## config.mk

```make
export PLATFORM = ihp-sg13g2
export DESIGN_NAME = and2_chain_scheduler
export DESIGN_NICKNAME = d
export VERILOG_FILES = /design/src/rtl/and2_sched_pkg.sv /design/src/rtl/and2_sched_rr_pick.sv /design/src/rtl/and2_chain_scheduler.sv
export SDC_FILE = /design/constraint.sdc
export NUM_CORES = 1
export LEC_CHECK = 0
export ABC_AREA = 0
export BUFFER_PORTS_ARGS = -buffer_cell sg13g2_buf_4
export CAP_MARGIN = 20
export CORE_MARGIN = 20
export CORE_UTILIZATION = 58
export DETAILED_ROUTE_END_ITERATION = 16
export GPL_ROUTABILITY_DRIVEN = 0
export PLACE_DENSITY_LB_ADDON = 0.3
export SLEW_MARGIN = 20
export SYNTH_ARGS = -nofsm -noshare
export SYNTH_HDL_FRONTEND = slang
export SYNTH_SLANG_ARGS = --single-unit
```

## constraint.sdc

```tcl
create_clock -name CLK -period 3.9 [get_ports CLK]
set_input_delay 0.975 -clock CLK [delete_from_list [all_inputs] [get_ports CLK]]
set_output_delay 0.975 -clock CLK [all_outputs]
set_load 0.03 [all_outputs]
```

## src/rtl/and2_sched_pkg.sv

```systemverilog
// Shared types and elaboration-time helpers for the And2 chain scheduler.
package and2_sched_pkg;

  // Scheduler FSM states.
  typedef enum logic [1:0] {
    IDLE = 2'd0,
    BUSY = 2'd1,
    DONE = 2'd2
  } state_e;

  // Widest chunk the lowest_zero helper can scan.
  localparam int MAX_STEP = 32;

  // Requester index width (IDW). Never zero, even for a single requester.
  function automatic int id_width(input int n_req);
    return (n_req > 1) ? $clog2(n_req) : 1;
  endfunction

  // Zero-index width (ZW). Must also encode WIDTH, which means "no zero bit".
  function automatic int zidx_width(input int width);
    return $clog2(width + 1);
  endfunction

  // Number of STEP-bit chunks in one operand (NCHUNK).
  function automatic int n_chunks(input int width, input int step);
    return width / step;
  endfunction

  // Width of the chunk counter. Never zero.
  function automatic int cnt_width(input int n);
    return (n > 1) ? $clog2(n) : 1;
  endfunction

  // Index of the lowest zero among the low n bits, or n if they are all ones.
  function automatic int lowest_zero(input logic [MAX_STEP-1:0] bits, input int n);
    int r;
    r = n;
    // Scanning downwards leaves the lowest matching index in r.
    for (int i = MAX_STEP - 1; i >= 0; i--) begin
      if (i < n && !bits[i]) r = i;
    end
    return r;
  endfunction

endpackage

```

## src/rtl/and2_sched_rr_pick.sv

```systemverilog
// Combinational round-robin picker: the first valid requester strictly after
// rr_ptr (wrapping) wins, so the last requester served gets the lowest priority.
module and2_sched_rr_pick
  import and2_sched_pkg::*;
#(
  parameter  int N_REQ = 4,
  localparam int IDW   = id_width(N_REQ)
) (
  input  logic [N_REQ-1:0] req_valid,
  input  logic [IDW-1:0]   rr_ptr,
  output logic [N_REQ-1:0] grant_onehot,
  output logic [IDW-1:0]   grant_idx,
  output logic             grant_any
);

  logic [IDW-1:0] cand;

  // Search rr_ptr+1 .. rr_ptr+N_REQ (mod N_REQ) and grant the first valid one.
  always_comb begin
    // NOTE: every output gets a default before the search, so no path through
    // the loop leaves one unassigned and no latch is inferred.
    grant_onehot = '0;
    grant_idx    = '0;
    grant_any    = 1'b0;
    cand         = '0;
    for (int k = 1; k <= N_REQ; k++) begin
      cand = IDW'((int'(rr_ptr) + k) % N_REQ);
      if (!grant_any && req_valid[cand]) begin
        grant_any          = 1'b1;
        grant_onehot[cand] = 1'b1;
        grant_idx          = cand;
      end
    end
  end

endmodule

```

## src/rtl/and2_chain_scheduler.sv

```systemverilog
// Time-shares one STEP-bit And2 reduction chain between N_REQ requesters.
// A granted WIDTH-bit operand is reduced LSB chunk first over WIDTH/STEP
// cycles; the result is the AND of all bits and the index of the lowest zero.
module and2_chain_scheduler
  import and2_sched_pkg::*;
#(
  parameter  int N_REQ = 4,
  parameter  int WIDTH = 8,
  parameter  int STEP  = 2,
  localparam int IDW   = id_width(N_REQ),
  localparam int ZW    = zidx_width(WIDTH)
) (
  input  logic                   CLK,
  input  logic                   ASYNCRESETN,
  input  logic [N_REQ-1:0]       req_valid,
  output logic [N_REQ-1:0]       req_ready,
  input  logic [N_REQ*WIDTH-1:0] req_data,
  output logic                   resp_valid,
  input  logic                   resp_ready,
  output logic [IDW-1:0]         resp_id,
  output logic                   resp_O,
  output logic [ZW-1:0]          resp_zero_idx
);

  localparam int NCHUNK = n_chunks(WIDTH, STEP);
  localparam int CW     = cnt_width(NCHUNK);

  state_e            state_q, state_d;
  logic [WIDTH-1:0]  operand_q;
  logic [IDW-1:0]    id_q;
  logic [IDW-1:0]    rr_ptr_q;
  logic              acc_q, acc_d;
  logic [ZW-1:0]     zidx_q, zidx_d;
  logic [CW-1:0]     chunk_q;
  logic              last_chunk;

  logic [N_REQ-1:0]  grant_onehot;
  logic [IDW-1:0]    grant_idx;
  logic              grant_any;
  logic              grant_fire;
  logic [WIDTH-1:0]  grant_data;

  logic [STEP-1:0]   chunk_bits;
  logic [STEP:0]     and_chain;
  logic              chunk_all_ones;

  // ---------------------------------------------------------------------------
  // Arbitration
  // ---------------------------------------------------------------------------
  and2_sched_rr_pick #(
    .N_REQ (N_REQ)
  ) u_rr_pick (
    .req_valid    (req_valid),
    .rr_ptr       (rr_ptr_q),
    .grant_onehot (grant_onehot),
    .grant_idx    (grant_idx),
    .grant_any    (grant_any)
  );

  // Select the granted requester's operand from the flat input bus.
  always_comb begin
    grant_data = '0;
    for (int i = 0; i < N_REQ; i++) begin
      if (grant_idx == IDW'(i)) grant_data = req_data[i*WIDTH +: WIDTH];
    end
  end

  assign grant_fire = (state_q == IDLE) && grant_any;

  // ---------------------------------------------------------------------------
  // Shared STEP-bit And2 chain
  // ---------------------------------------------------------------------------
  // The operand register shifts right each BUSY cycle, so the chunk under
  // reduction is always its low STEP bits.
  assign chunk_bits   = operand_q[STEP-1:0];
  assign and_chain[0] = 1'b1;

  for (genvar i = 0; i < STEP; i++) begin : g_and2
    assign and_chain[i+1] = and_chain[i] & chunk_bits[i];
  end

  assign chunk_all_ones = and_chain[STEP];
  assign last_chunk     = (chunk_q == CW'(NCHUNK - 1));

  // Next accumulator and zero index; only the first zero found is kept.
  always_comb begin
    acc_d  = acc_q & chunk_all_ones;
    zidx_d = zidx_q;
    if (zidx_q == ZW'(WIDTH) && !chunk_all_ones) begin
      zidx_d = ZW'(int'(chunk_q) * STEP
                   + lowest_zero(MAX_STEP'(chunk_bits), STEP));
    end
  end

  // ---------------------------------------------------------------------------
  // Control FSM
  // ---------------------------------------------------------------------------
  // State register.
  always_ff @(posedge CLK or negedge ASYNCRESETN) begin
    // NOTE: sequential state uses <= so every register samples pre-edge values.
    if (!ASYNCRESETN) state_q <= IDLE;
    else              state_q <= state_d;
  end

  // Next-state logic and the combinational grant.
  always_comb begin
    state_d   = state_q;
    req_ready = '0;
    case (state_q)
      IDLE: begin
        req_ready = grant_onehot;
        if (grant_any) state_d = BUSY;
      end
      BUSY: begin
        if (last_chunk) state_d = DONE;
      end
      DONE: begin
        // The handshake cycle never grants: IDLE is only reached on the next edge.
        if (resp_ready) state_d = IDLE;
      end
      default: state_d = IDLE;
    endcase
  end

  assign resp_valid = (state_q == DONE);

  // ---------------------------------------------------------------------------
  // Datapath registers
  // ---------------------------------------------------------------------------
  // Operand capture, chunk-by-chunk reduction, result latch and pointer update.
  always_ff @(posedge CLK or negedge ASYNCRESETN) begin
    if (!ASYNCRESETN) begin
      // NOTE: the operand and accumulators are reset as well, so an in-flight
      // operand is dropped outright and every output is defined straight away.
      operand_q     <= '0;
      id_q          <= '0;
      acc_q         <= 1'b0;
      zidx_q        <= '0;
      chunk_q       <= '0;
      rr_ptr_q      <= IDW'(N_REQ - 1);
      resp_O        <= 1'b0;
      resp_id       <= '0;
      resp_zero_idx <= '0;
    end else begin
      case (state_q)
        IDLE: begin
          if (grant_fire) begin
            operand_q <= grant_data;
            id_q      <= grant_idx;
            acc_q     <= 1'b1;
            zidx_q    <= ZW'(WIDTH);
            chunk_q   <= '0;
          end
        end
        BUSY: begin
          operand_q <= operand_q >> STEP;
          acc_q     <= acc_d;
          zidx_q    <= zidx_d;
          chunk_q   <= chunk_q + CW'(1);
          if (last_chunk) begin
            resp_O        <= acc_d;
            resp_zero_idx <= zidx_d;
            resp_id       <= id_q;
          end
        end
        DONE: begin
          // The pointer only moves on completion, which is what prevents starvation.
          if (resp_ready) rr_ptr_q <= id_q;
        end
        default: ;
      endcase
    end
  end

  // ---------------------------------------------------------------------------
  // Interface properties
  // ---------------------------------------------------------------------------
  // At most one requester is granted, and only while idle.
  always_ff @(posedge CLK) begin
    if (ASYNCRESETN) begin
      assert ($onehot0(req_ready));
      assert (req_ready == '0 || state_q == IDLE);
    end
  end

  // A stalled response holds its payload.
  property p_resp_stable;
    @(posedge CLK) disable iff (!ASYNCRESETN)
      (resp_valid && !resp_ready) |=>
        (resp_valid && $stable(resp_O) && $stable(resp_id) && $stable(resp_zero_idx));
  endproperty
  a_resp_stable: assert property (p_resp_stable);

endmodule
```

## ihp-sg13g2_excerpts/config.mk

```make
# Excerpt of ihp-sg13g2/config.mk
# The design's config.mk overrides what is set with ?=.
export DONT_USE_CELLS += \
sg13g2_lgcp_1 \
sg13g2_sighold \
sg13g2_slgcp_1 \
sg13g2_dfrbp_2
export MIN_ROUTING_LAYER    ?= Metal2
export MAX_ROUTING_LAYER    ?= Metal5
```

## ihp-sg13g2_excerpts/tech.lef

```lef
# Excerpt of ihp-sg13g2/lef/sg13g2_tech.lef
LAYER Metal2
  TYPE ROUTING ;
  DIRECTION VERTICAL ;
  PITCH 0.48 ;
  WIDTH 0.20 ;
END Metal2
LAYER Metal3
  TYPE ROUTING ;
  DIRECTION HORIZONTAL ;
  PITCH 0.42 ;
  WIDTH 0.20 ;
END Metal3
LAYER Metal4
  TYPE ROUTING ;
  DIRECTION VERTICAL ;
  PITCH 0.48 ;
  WIDTH 0.20 ;
END Metal4
LAYER Metal5
  TYPE ROUTING ;
  DIRECTION HORIZONTAL ;
  PITCH 0.42 ;
  WIDTH 0.20 ;
END Metal5
# Excerpt of ihp-sg13g2/lef/sg13g2_stdcell.lef
SITE CoreSite
  CLASS CORE ;
  SIZE 0.48 BY 3.78 ;
END CoreSite
```

## ihp-sg13g2_excerpts/setRC.tcl

```tcl
# Excerpt of ihp-sg13g2/setRC.tcl
# kohm/um and pF/um, for estimates until the routed wires are extracted.
set_layer_rc -layer Metal2 -resistance 2.53519E-03 -capacitance 1.69121E-04
set_layer_rc -layer Metal3 -resistance 1.54329E-03 -capacitance 1.82832E-04
set_layer_rc -layer Metal4 -resistance 6.31424E-04 -capacitance 1.66454E-04
set_layer_rc -layer Metal5 -resistance 6.84051E-04 -capacitance 8.57431E-05
set_wire_rc -signal -resistance 2.07259E-03 -capacitance 1.73072E-04
set_wire_rc -clock -resistance 2.48603E-03 -capacitance 1.44812E-04
```

## ihp-sg13g2_excerpts/cells.lib

```liberty
/* An excerpt, not the whole library; the values are those that the flow read. It holds, for a
   selection of cell families, the type with the most total area after synthesis of the first run.
   It also covers part of the worst setup path after synthesis of the first run. Some of that path's
   arcs have their delay table, with only the index points near the path's slews and loads. The
   other tables are samples, cut to their first index points. Everything else is left out. */
/* ihp-sg13g2/lib/sg13g2_stdcell_typ_1p20V_25C.lib */
library (sg13g2_stdcell_typ_1p20V_25C) {
  delay_model : table_lookup;
  capacitive_load_unit (1,pf);
  leakage_power_unit : "1pW";
  time_unit : "1ns";
  voltage_unit : "1V";
  nom_temperature : 25;
  nom_voltage : 1.2;
  operating_conditions (sg13g2_stdcell_typ_1p20V_25C) {
    process : 1;
    temperature : 25;
    voltage : 1.2;
  }
  power_lut_template (POWER_7x7ds1) {
    variable_1 : input_transition_time;
    variable_2 : total_output_net_capacitance;
  }
  lu_table_template (TIMING_DELAY_7x7ds1) {
    variable_1 : input_net_transition;
    variable_2 : total_output_net_capacitance;
  }
  power_lut_template (passive_POWER_7x1ds1) {
    variable_1 : input_transition_time;
  }
  cell (sg13g2_a21oi_1) {
    area : 9.072;
    cell_leakage_power : 114.477;
    pin (Y) {
      direction : "output";
      function : "!((A1*A2)+B1)";
    }
    pin (A1) {
      direction : "input";
      capacitance : 0.00301392;
      rise_capacitance : 0.00298592;
      fall_capacitance : 0.00304192;
    }
    pin (A2) {
      direction : "input";
      capacitance : 0.00304949;
      rise_capacitance : 0.00309582;
      fall_capacitance : 0.00300316;
    }
    pin (B1) {
      direction : "input";
      capacitance : 0.00287829;
      rise_capacitance : 0.0029488;
      fall_capacitance : 0.00280779;
    }
  }
  cell (sg13g2_and2_1) {
    area : 9.072;
    pin (X) {
      direction : "output";
      function : "(A*B)";
      timing () {
        related_pin : "B";
        timing_sense : positive_unate;
        timing_type : combinational;
        cell_rise (TIMING_DELAY_7x7ds1) {
          index_1 ("0.0966, 0.174, 0.3294");
          index_2 ("0.001, 0.0234");
          values ( \
            "0.101782, 0.171414", \
            "0.12286, 0.19369", \
            "0.153264, 0.226618" \
          );
        }
      }
    }
    pin (A) {
      direction : "input";
      capacitance : 0.00254256;
      rise_capacitance : 0.00254437;
      fall_capacitance : 0.00254074;
    }
    pin (B) {
      direction : "input";
      capacitance : 0.00253612;
      rise_capacitance : 0.0025895;
      fall_capacitance : 0.00248274;
    }
  }
  cell (sg13g2_and3_1) {
    area : 12.7008;
    pin (X) {
      direction : "output";
      function : "(A*B*C)";
      timing () {
        related_pin : "B";
        timing_sense : positive_unate;
        timing_type : combinational;
        cell_fall (TIMING_DELAY_7x7ds1) {
          index_1 ("0.0186, 0.0966, 0.174");
          index_2 ("0.001, 0.0234");
          values ( \
            "0.0656577, 0.1233", \
            "0.102498, 0.161188", \
            "0.126763, 0.187159" \
          );
        }
      }
    }
    pin (A) {
      direction : "input";
      capacitance : 0.00253572;
      rise_capacitance : 0.0025286;
      fall_capacitance : 0.00254283;
    }
    pin (B) {
      direction : "input";
      capacitance : 0.00251441;
      rise_capacitance : 0.00255653;
      fall_capacitance : 0.00247229;
    }
    pin (C) {
      direction : "input";
      capacitance : 0.00252248;
      rise_capacitance : 0.00257661;
      fall_capacitance : 0.00246835;
    }
  }
  cell (sg13g2_buf_8) {
    area : 23.5872;
    pin (X) {
      direction : "output";
      function : "A";
      timing () {
        related_pin : "A";
        timing_sense : positive_unate;
        timing_type : combinational;
        cell_rise (TIMING_DELAY_7x7ds1) {
          index_1 ("0.0186, 0.0966, 0.174");
          index_2 ("0.001, 0.1872, 0.312");
          values ( \
            "0.0558704, 0.128711, 0.172578", \
            "0.0936785, 0.167695, 0.211413", \
            "0.118276, 0.194256, 0.23788" \
          );
        }
      }
    }
    pin (A) {
      direction : "input";
      capacitance : 0.00856578;
      rise_capacitance : 0.00870885;
      fall_capacitance : 0.00842272;
    }
  }
  cell (sg13g2_dfrbpq_1) {
    area : 48.9888;
    cell_leakage_power : 510.516;
    pin (Q) {
      direction : "output";
      function : "IQ";
    }
    pin (CLK) {
      direction : "input";
      capacitance : 0.00276968;
      rise_capacitance : 0.00296935;
      fall_capacitance : 0.00253673;
      internal_power () {
        rise_power (passive_POWER_7x1ds1) {
          index_1 ("0.0186, 0.0966");
          values ( \
            "0.0110468, 0.0106605" \
          );
        }
      }
    }
    pin (D) {
      direction : "input";
      capacitance : 0.00141962;
      rise_capacitance : 0.00140953;
      fall_capacitance : 0.00142972;
    }
    pin (RESET_B) {
      direction : "input";
      capacitance : 0.00508666;
      rise_capacitance : 0.00509659;
      fall_capacitance : 0.00507838;
    }
    ff (IQ,IQN) {
      clear : "RESET_B'";
      clocked_on : "CLK";
      next_state : "D";
    }
  }
  cell (sg13g2_mux2_1) {
    area : 18.144;
    cell_leakage_power : 246.339;
    pin (X) {
      direction : "output";
      function : "(!S*A0)+(S*A1)";
      internal_power () {
        related_pin : "S";
        rise_power (POWER_7x7ds1) {
          index_1 ("0.0186, 0.0966");
          index_2 ("0.001, 0.0234, 0.039");
          values ( \
            "0.00907677, 0.00945737, 0.00948487", \
            "0.00898543, 0.00934673, 0.00940513" \
          );
        }
      }
    }
    pin (A0) {
      direction : "input";
      capacitance : 0.00278055;
      rise_capacitance : 0.00282301;
      fall_capacitance : 0.00273808;
    }
    pin (A1) {
      direction : "input";
      capacitance : 0.00288461;
      rise_capacitance : 0.0029269;
      fall_capacitance : 0.00284232;
    }
    pin (S) {
      direction : "input";
      capacitance : 0.00505031;
      rise_capacitance : 0.00509659;
      fall_capacitance : 0.00500403;
    }
  }
  cell (sg13g2_nand3b_1) {
    area : 12.7008;
    pin (Y) {
      direction : "output";
      function : "!(!A_N*B*C)";
      timing () {
        related_pin : "B";
        timing_sense : negative_unate;
        timing_type : combinational;
        cell_fall (TIMING_DELAY_7x7ds1) {
          index_1 ("0.0186, 0.0966, 0.174");
          index_2 ("0.001, 0.0234");
          values ( \
            "0.0562315, 0.19242", \
            "0.0810279, 0.225939", \
            "0.0980159, 0.25704" \
          );
        }
      }
    }
    pin (A_N) {
      direction : "input";
      capacitance : 0.00222256;
      rise_capacitance : 0.00225252;
      fall_capacitance : 0.00219259;
    }
    pin (B) {
      direction : "input";
      capacitance : 0.00297309;
      rise_capacitance : 0.00307879;
      fall_capacitance : 0.00286738;
    }
    pin (C) {
      direction : "input";
      capacitance : 0.00298984;
      rise_capacitance : 0.00311115;
      fall_capacitance : 0.00286853;
    }
  }
  cell (sg13g2_nor2_1) {
    area : 7.2576;
    pin (Y) {
      direction : "output";
      function : "!(A+B)";
      timing () {
        related_pin : "A";
        timing_sense : negative_unate;
        timing_type : combinational;
        cell_rise (TIMING_DELAY_7x7ds1) {
          index_1 ("0.0186, 0.0966");
          index_2 ("0.001, 0.0234");
          values ( \
            "0.0419479, 0.172917", \
            "0.0656106, 0.20404" \
          );
        }
      }
    }
    pin (A) {
      direction : "input";
      capacitance : 0.00304068;
      rise_capacitance : 0.00301218;
      fall_capacitance : 0.00306918;
    }
    pin (B) {
      direction : "input";
      capacitance : 0.00291906;
      rise_capacitance : 0.00299277;
      fall_capacitance : 0.00284534;
    }
  }
  cell (sg13g2_nor2b_1) {
    area : 9.072;
    pin (Y) {
      direction : "output";
      function : "!(A+!B_N)";
      timing () {
        related_pin : "B_N";
        timing_sense : positive_unate;
        timing_type : combinational;
        cell_rise (TIMING_DELAY_7x7ds1) {
          index_1 ("0.0186, 0.0966");
          index_2 ("0.0234, 0.039");
          values ( \
            "0.203199, 0.292994", \
            "0.236985, 0.327056" \
          );
        }
      }
    }
    pin (A) {
      direction : "input";
      capacitance : 0.00292348;
      rise_capacitance : 0.00299738;
      fall_capacitance : 0.00284958;
    }
    pin (B_N) {
      direction : "input";
      capacitance : 0.00226593;
      rise_capacitance : 0.00229613;
      fall_capacitance : 0.00223574;
    }
  }
}
```

## Cells and area after synthesis of the first run, for the excerpt's cell types

Instances and area:

| cell | count | area (um^2) |
|---|---|---|
| dfrbpq_1 | 28 | 1,371.7 |
| mux2_1 | 13 | 235.9 |
| a21oi_1 | 25 | 226.8 |
| nor2_1 | 14 | 101.6 |
| buf_8 | 3 | 70.8 |
| nor2b_1 | 7 | 63.5 |
| and2_1 | 6 | 54.4 |
| nand3b_1 | 3 | 38.1 |
| and3_1 | 2 | 25.4 |
| other types (18) | 106 | 999.5 |
| total | 207 | 3,187.7 |

## Cell delays on the worst setup path before layout of the first run

Ideal clock, no wire load.

- Path type: input port to output port
- Input arrival: 0.9750 ns

Arc by arc:

| cell | arc | edges | slew at the input (ns) | fanout | output load (pF) | cell delay (ns) |
|---|---|---|---|---|---|---|
| buf_8 | A to X | rise to rise | 0.0000 | 10 | 0.0290 | 0.0578 |
| nand3b_1 | B to Y | rise to fall | 0.0270 | 1 | 0.0025 | 0.0679 |
| and3_1 | B to X | fall to fall | 0.0515 | 2 | 0.0056 | 0.0930 |
| nor2_1 | A to Y | fall to rise | 0.0304 | 6 | 0.0202 | 0.1586 |
| and2_1 | B to X | rise to rise | 0.1831 | 4 | 0.0107 | 0.1555 |
| nor2b_1 | B_N to Y | rise to rise | 0.0593 | 1 | 0.0300 | 0.2589 |

- Arrival time: 1.7666 ns
- Required time: 2.9250 ns
- Slack: 1.1584 ns

==> metrics, run 1 <==
CTS clk-pin slew, worst paths=0.05 ns; Crit Reg-Reg Endpoint=operand_q[3]; Well Taps=0; Leak=96.74 nW; commonest non-fill, non-tap cell in the layout=buf_4; Metal2 GRT Util=19.08%; VDD IR max=3.003 mV; CTS tree=done; Avg WL per Cell=25.38 um; core area=5030 um2; post-CTS setup buffer count=0; total CTS buffers=5; Post-DP HPWL=5502 um; Hold-fix buffers, CTS=0; Max Cap Violations=0; total number of vias=1652; fin crit share=75.65%; Die Y-Extent=114.1 um; Hold WC Path Type=reg2reg; Resized cells post-CTS=0; RSZ-0062 raised after global routing=false; average size of a mapped cell=15.40 um2; Syn Nets=246; WP data arrival=1.98 ns; Yosys reg bits=28; Detail Route Antenna Nets=0; pwr/cell area=319.3 nW/um2; Slew Viols, Final=0; Critical path destination=req_ready[2]; WS Path Type=in2out; YS warnings=1; Least-Margin Pin Slew=0.3242 ns; GR Metal3 Demand/Resource=12.44%; total gr overflow=0; number of port buffers=50; IO Pins=51; crit path from=req_valid[1]; critical path peak fanout=8; number of vias per cell=6.281; R2R setup slack=2.20 ns; final hold vios=0; DIE WIDTH=114.1 um; Worst-Skew Late Latency=0.19 ns; H-tree depth=2; Worst R2R Start=rr_ptr_q[1]; first-pass GRT wire length=10920 um; status=finished clean; Syn Inst Count=207; diode count=0; Final Instance Area=3896 um2; grt peak-use layer=Metal2; row count=18; total track usage=7.719%; Max Freq=338.9 MHz; count of final setup violators=0; Max clock buf depth=2; Mapped Area=3188 um2; synth unique cells=27; placed cell area=3823 um2; clock root cell=buf_4; worst reg-to-reg path cell count=8; slew margin rel.=87.07%; CP required=2.92 ns; largest net degree at the start of global routing=9; crit end category=primary output; DRT Pass-1 Iters=4; area grow syn2layout=22.20%; Residual DRC=0; DR iter-0 viols=137; Final TNS setup=0 ns; layout cell share with drive strength beyond 1=22.05%; Post-Route Skew=0.005983 ns; max-fanout violation count=0; clk sinks=28; initial antenna violation count=0; Metal4 Use GR=0.1878%; Total Wirelength=6676 um; Final nets=304; min Tclk post-route=2.950 ns; register area share after synthesis=43.03%; most frequent cells in the layout=55 x buf_4, 28 x dfrbpq_1, 25 x a21oi_1; startpoint types=input port; starting density of the core=63.38%; DIE AREA=13030 um2; vias in the first global route=1750; Synth Flop Type=dfrbpq_1
==> where the power goes <==
part | total (mW) | internal (mW) | switching (mW)
clock | 0.101 | 0.0474 | 0.0539
combinational | 0.503 | 0.229 | 0.274
sequential | 0.639 | 0.571 | 0.0682
==> worst min-delay path by stage <==
stage	from	endpoint	slack, ns	depth (start not counted)
finish	operand_q[3]	operand_q[3]	0.29	2
global placement	operand_q[3]	operand_q[3]	0.27	2
detailed placement	operand_q[3]	operand_q[3]	0.28	2
global route	operand_q[3]	operand_q[3]	0.31	2
floorplan	operand_q[2]	operand_q[2]	0.26	2
CTS	operand_q[3]	operand_q[3]	0.29	2
==> critical path, cell delays in order <==
cell     delay (ns)
buf_4          0.06
buf_1          0.13
and3_1         0.12
nor2_1         0.21
and2_1         0.20
nor2b_1        0.13
buf_4          0.13
==> synth_stat cells (all sizes together), types with 3 or more instances <==
| cell | instances | area, um2 |
|---|---|---|
| a21o | 5 | 63.50 |
| a21oi | 25 | 226.8 |
| a221oi | 7 | 101.6 |
| a22oi | 5 | 54.24 |
| and2 | 6 | 54.43 |
| buf | 12 | 185.1 |
| dfrbpq | 28 | 1372 |
| inv | 13 | 70.76 |
| mux2 | 13 | 235.9 |
| nand2 | 16 | 116.1 |
| nand2b | 11 | 99.79 |
| nand3 | 3 | 27.22 |
| nand3b | 3 | 38.10 |
| nand4 | 5 | 54.43 |
| nor2 | 16 | 123.4 |
| nor2b | 7 | 63.50 |
| nor3 | 3 | 27.22 |
| o21ai | 20 | 181.4 |
| or2 | 6 | 56.25 |
==> layer usage <==
metal   share of wire [%]  vias to the layer above  routed length, um
Metal1                  -                      855                  -
Metal3                 46                       50               3044
Metal5                  0                        -                  0
Metal4                3.2                        0                213
Metal2                 51                      747               3418
==> registers in the layout, summed over array words and instances (netlist names) <==
name	flops
operand_q	8
resp_id	2
chunk_q	2
rr_ptr_q	2
id_q	2
state_q	2
acc_q	1
zidx_q	4
resp_O	1
resp_zero_idx	4
==> through the flow <==
stage          hold slack (ns)  instances  util, %  power (mW)  setup WS [ns]
6_report                0.2930        263    77.45       1.244         0.9496
5_1_grt                 0.3085        263    77.45       1.321         0.9031
4_1_cts                 0.2910        263    77.45       1.246         0.9795
3_5_place_dp            0.2775        258    76.01       1.142         0.9848
2_1_floorplan           0.2633        207        -       1.009          1.158
3_3_place_gp            0.2734        258    76.01       1.129          1.024
==> kinds of logic (layout without fill, tap and decap cells) <==
group                  after synthesis  after routing  synth area share [%]
flip-flops                          28             28                 43.03
multiplexers                        13             13                 7.399
buffers and inverters               25             81                 8.026
AO/OA/AOI/OAI                       62             62                 19.69
AND/OR/NAND/NOR                     79             79                 21.86
==> area by class of cell <==
type,instances,area [um2]
clock buffers,5,72.58
fillers,239,1134
inverters,13,70.76
multi-input cells,154,1560
flip-flops and latches,28,1372
repair buffers,63,820.1
(Power assumes the default switching activity.)
==> run 2, diff against run 1 <==
- CORE_ASPECT_RATIO: unset -> 1.5
- CORE_UTILIZATION: 58 -> 54
- clock period: 3.9 -> 2.79 ns (I/O delays scaled with it)
==> metrics, run 2 (same netlist as run 1, synthesis figures left out) <==
Crit Reg-Reg Endpoint=operand_q[5]; CP peak stage delay=0.20 ns (about the same); DRT Pass-1 Iters=4 (unchanged); CTS clk-pin slew, worst paths=0.05 ns (about the same); pwr/cell area=445.7 nW/um2 (+40%); RSZ-0062 raised after global routing=false; worst path cell trace=buf_4 > buf_1 > nand3b_1 > and3_1 > nor2_1 > and2_1 > nor2b_1 > buf_4; WP data arrival=1.74 ns (-0.24 ns); WS Path Type=in2out; crit path from=req_valid[3]; Max clock buf depth=2 (unchanged); Detail Route Antenna Nets=0 (unchanged); count of final setup violators=0 (unchanged); post-CTS setup buffer count=0 (unchanged); Total Wirelength=6598 um (-1.2%); Post-DP HPWL=5458 um (-0.80%); total gr overflow=0 (unchanged); layout cell share with drive strength beyond 1=21.97% (-0.084 points); CP most frequent cell=buf_4; Die Y-Extent=134.1 um (+17%); fin crit share=87.30%; clock root cell=buf_4; Worst R2R Start=rr_ptr_q[1]; status=finished clean; total CTS buffers=5 (unchanged); Worst-Skew Late Latency=0.20 ns (about the same); Residual DRC=0 (unchanged); row count=24 (+6); DIE AREA=13780 um2 (+5.8%); Max Cap Violations=0 (unchanged); vias in the first global route=1628 (-7.0%); Largest regs=operand_q: 8 flops, resp_zero_idx: 4 flops, zidx_q: 4 flops; Leak=136.4 nW (+41%); VDD IR max=3.192 mV (+6.3%); DIE WIDTH=102.7 um (-10%); largest net degree at the start of global routing=9 (unchanged); Max Freq=410.6 MHz; Post-Route Skew=0.006209 ns (+0.0002259 ns); most frequent cells in the layout=55 x buf_4, 28 x dfrbpq_1, 25 x a21oi_1; core area=5661 um2 (+13%); Hold WC Path Type=reg2reg; Avg WL per Cell=24.99 um (-1.5%); Well Taps=0 (unchanged); DR iter-0 viols=153 (+12%); CP max-delay cell=nor2_1; number of port buffers=50 (unchanged); Final nets=305 (+0.33%); first-pass GRT wire length=10460 um (-4.2%); Least-Margin Pin Slew=0.3173 ns (-0.006933 ns); max reg flops=8 (unchanged); CP required=2.09 ns (-0.83 ns); total power=1.739 mW (+40%); initial antenna violation count=0 (unchanged); Slew Viols, Final=0 (unchanged); clk sinks=28 (unchanged); Final TNS setup=0 ns (unchanged); Hold Crit Depth=2 (unchanged); IO Pins=51 (unchanged); CTS tree=done; number of vias per cell=6.242 (-0.62%); critical path peak fanout=6 (-2); slew margin rel.=87.35% (+0.28 points); startpoint types=input port; Hold-fix buffers, CTS=0 (unchanged); starting density of the core=56.31% (-7.1 points); total number of vias=1648 (-0.24%); diode count=0 (unchanged); origin of the worst min-delay path=operand_q[2]; worst reg-to-reg path cell count=9 (+1); Resized cells post-CTS=0 (unchanged); R2R setup slack=1.09 ns (-1.11 ns); Top reg by flops=operand_q; area grow syn2layout=22.42%; Hold EP=operand_q[2]; max-fanout violation count=0 (unchanged); total track usage=7.048% (-0.67 points); H-tree depth=2 (unchanged); min Tclk post-route=2.436 ns; commonest non-fill, non-tap cell in the layout=buf_4; # fillers=279 (+17%); final hold vios=0 (unchanged); crit end category=primary output
-- run 2: cell count changes in the layout (fill, tap and decap cells not counted) --
cell,before,now
buf_1,13,14
-- run 2: power by group --
part / total [mW] / switching [mW] / internal, mW
combinational: 0.703 / 0.383 / 0.320
clock: 0.146 / 0.0797 / 0.0663
sequential: 0.890 / 0.0919 / 0.798
-- run 2: worst max-delay path: cells and delay by family --
family                 cells  cell delay (ns)
buffers and inverters      3             0.32
and+or+nand+nor            5             0.71
-- run 2: layout make-up --
cell class              count  area [um2]  share of cell area [%]
flip-flops and latches     28        1372                   35.15
inverters                  13       70.76                   1.813
repair buffers             64       827.4                   21.20
multi-input cells         154        1560                   39.98
clock buffers               5       72.58                   1.860
-- run 2: worst max-delay path by stage --
stage                   end  slack (ns)  depth (start not counted)
2_1_floorplan  req_ready[2]        0.60                          6
3_3_place_gp   req_ready[2]        0.41                          8
3_5_place_dp   req_ready[2]        0.37                          8
4_1_cts        req_ready[2]        0.37                          8
5_1_grt        req_ready[2]        0.26                          8
6_report       req_ready[2]        0.35                          8
-- run 2: routing by layer --
metal   part of all wire [%]  track usage [%]  up-vias  wire length (um)
Metal1                     -                -      861                 -
Metal2                    54            19.80      737              3533
Metal3                    42            9.825       50              2741
Metal4                   4.9          0.07252        0               324
Metal5                     0                0        -                 0
-- run 2: per-stage QoR --
stage / util, % / setup WS, ns / hold WS [ns] / cell area, um2 / std cells
floorplan: - / 0.6034 / 0.2633 / 3188 / 207
global placement: 67.66 / 0.4136 / 0.2735 / 3830 / 259
detailed placement: 67.66 / 0.3743 / 0.2780 / 3830 / 259
CTS: 68.94 / 0.3721 / 0.2915 / 3903 / 264
global route: 68.94 / 0.2613 / 0.3141 / 3903 / 264
finish: 68.94 / 0.3544 / 0.2903 / 3903 / 264
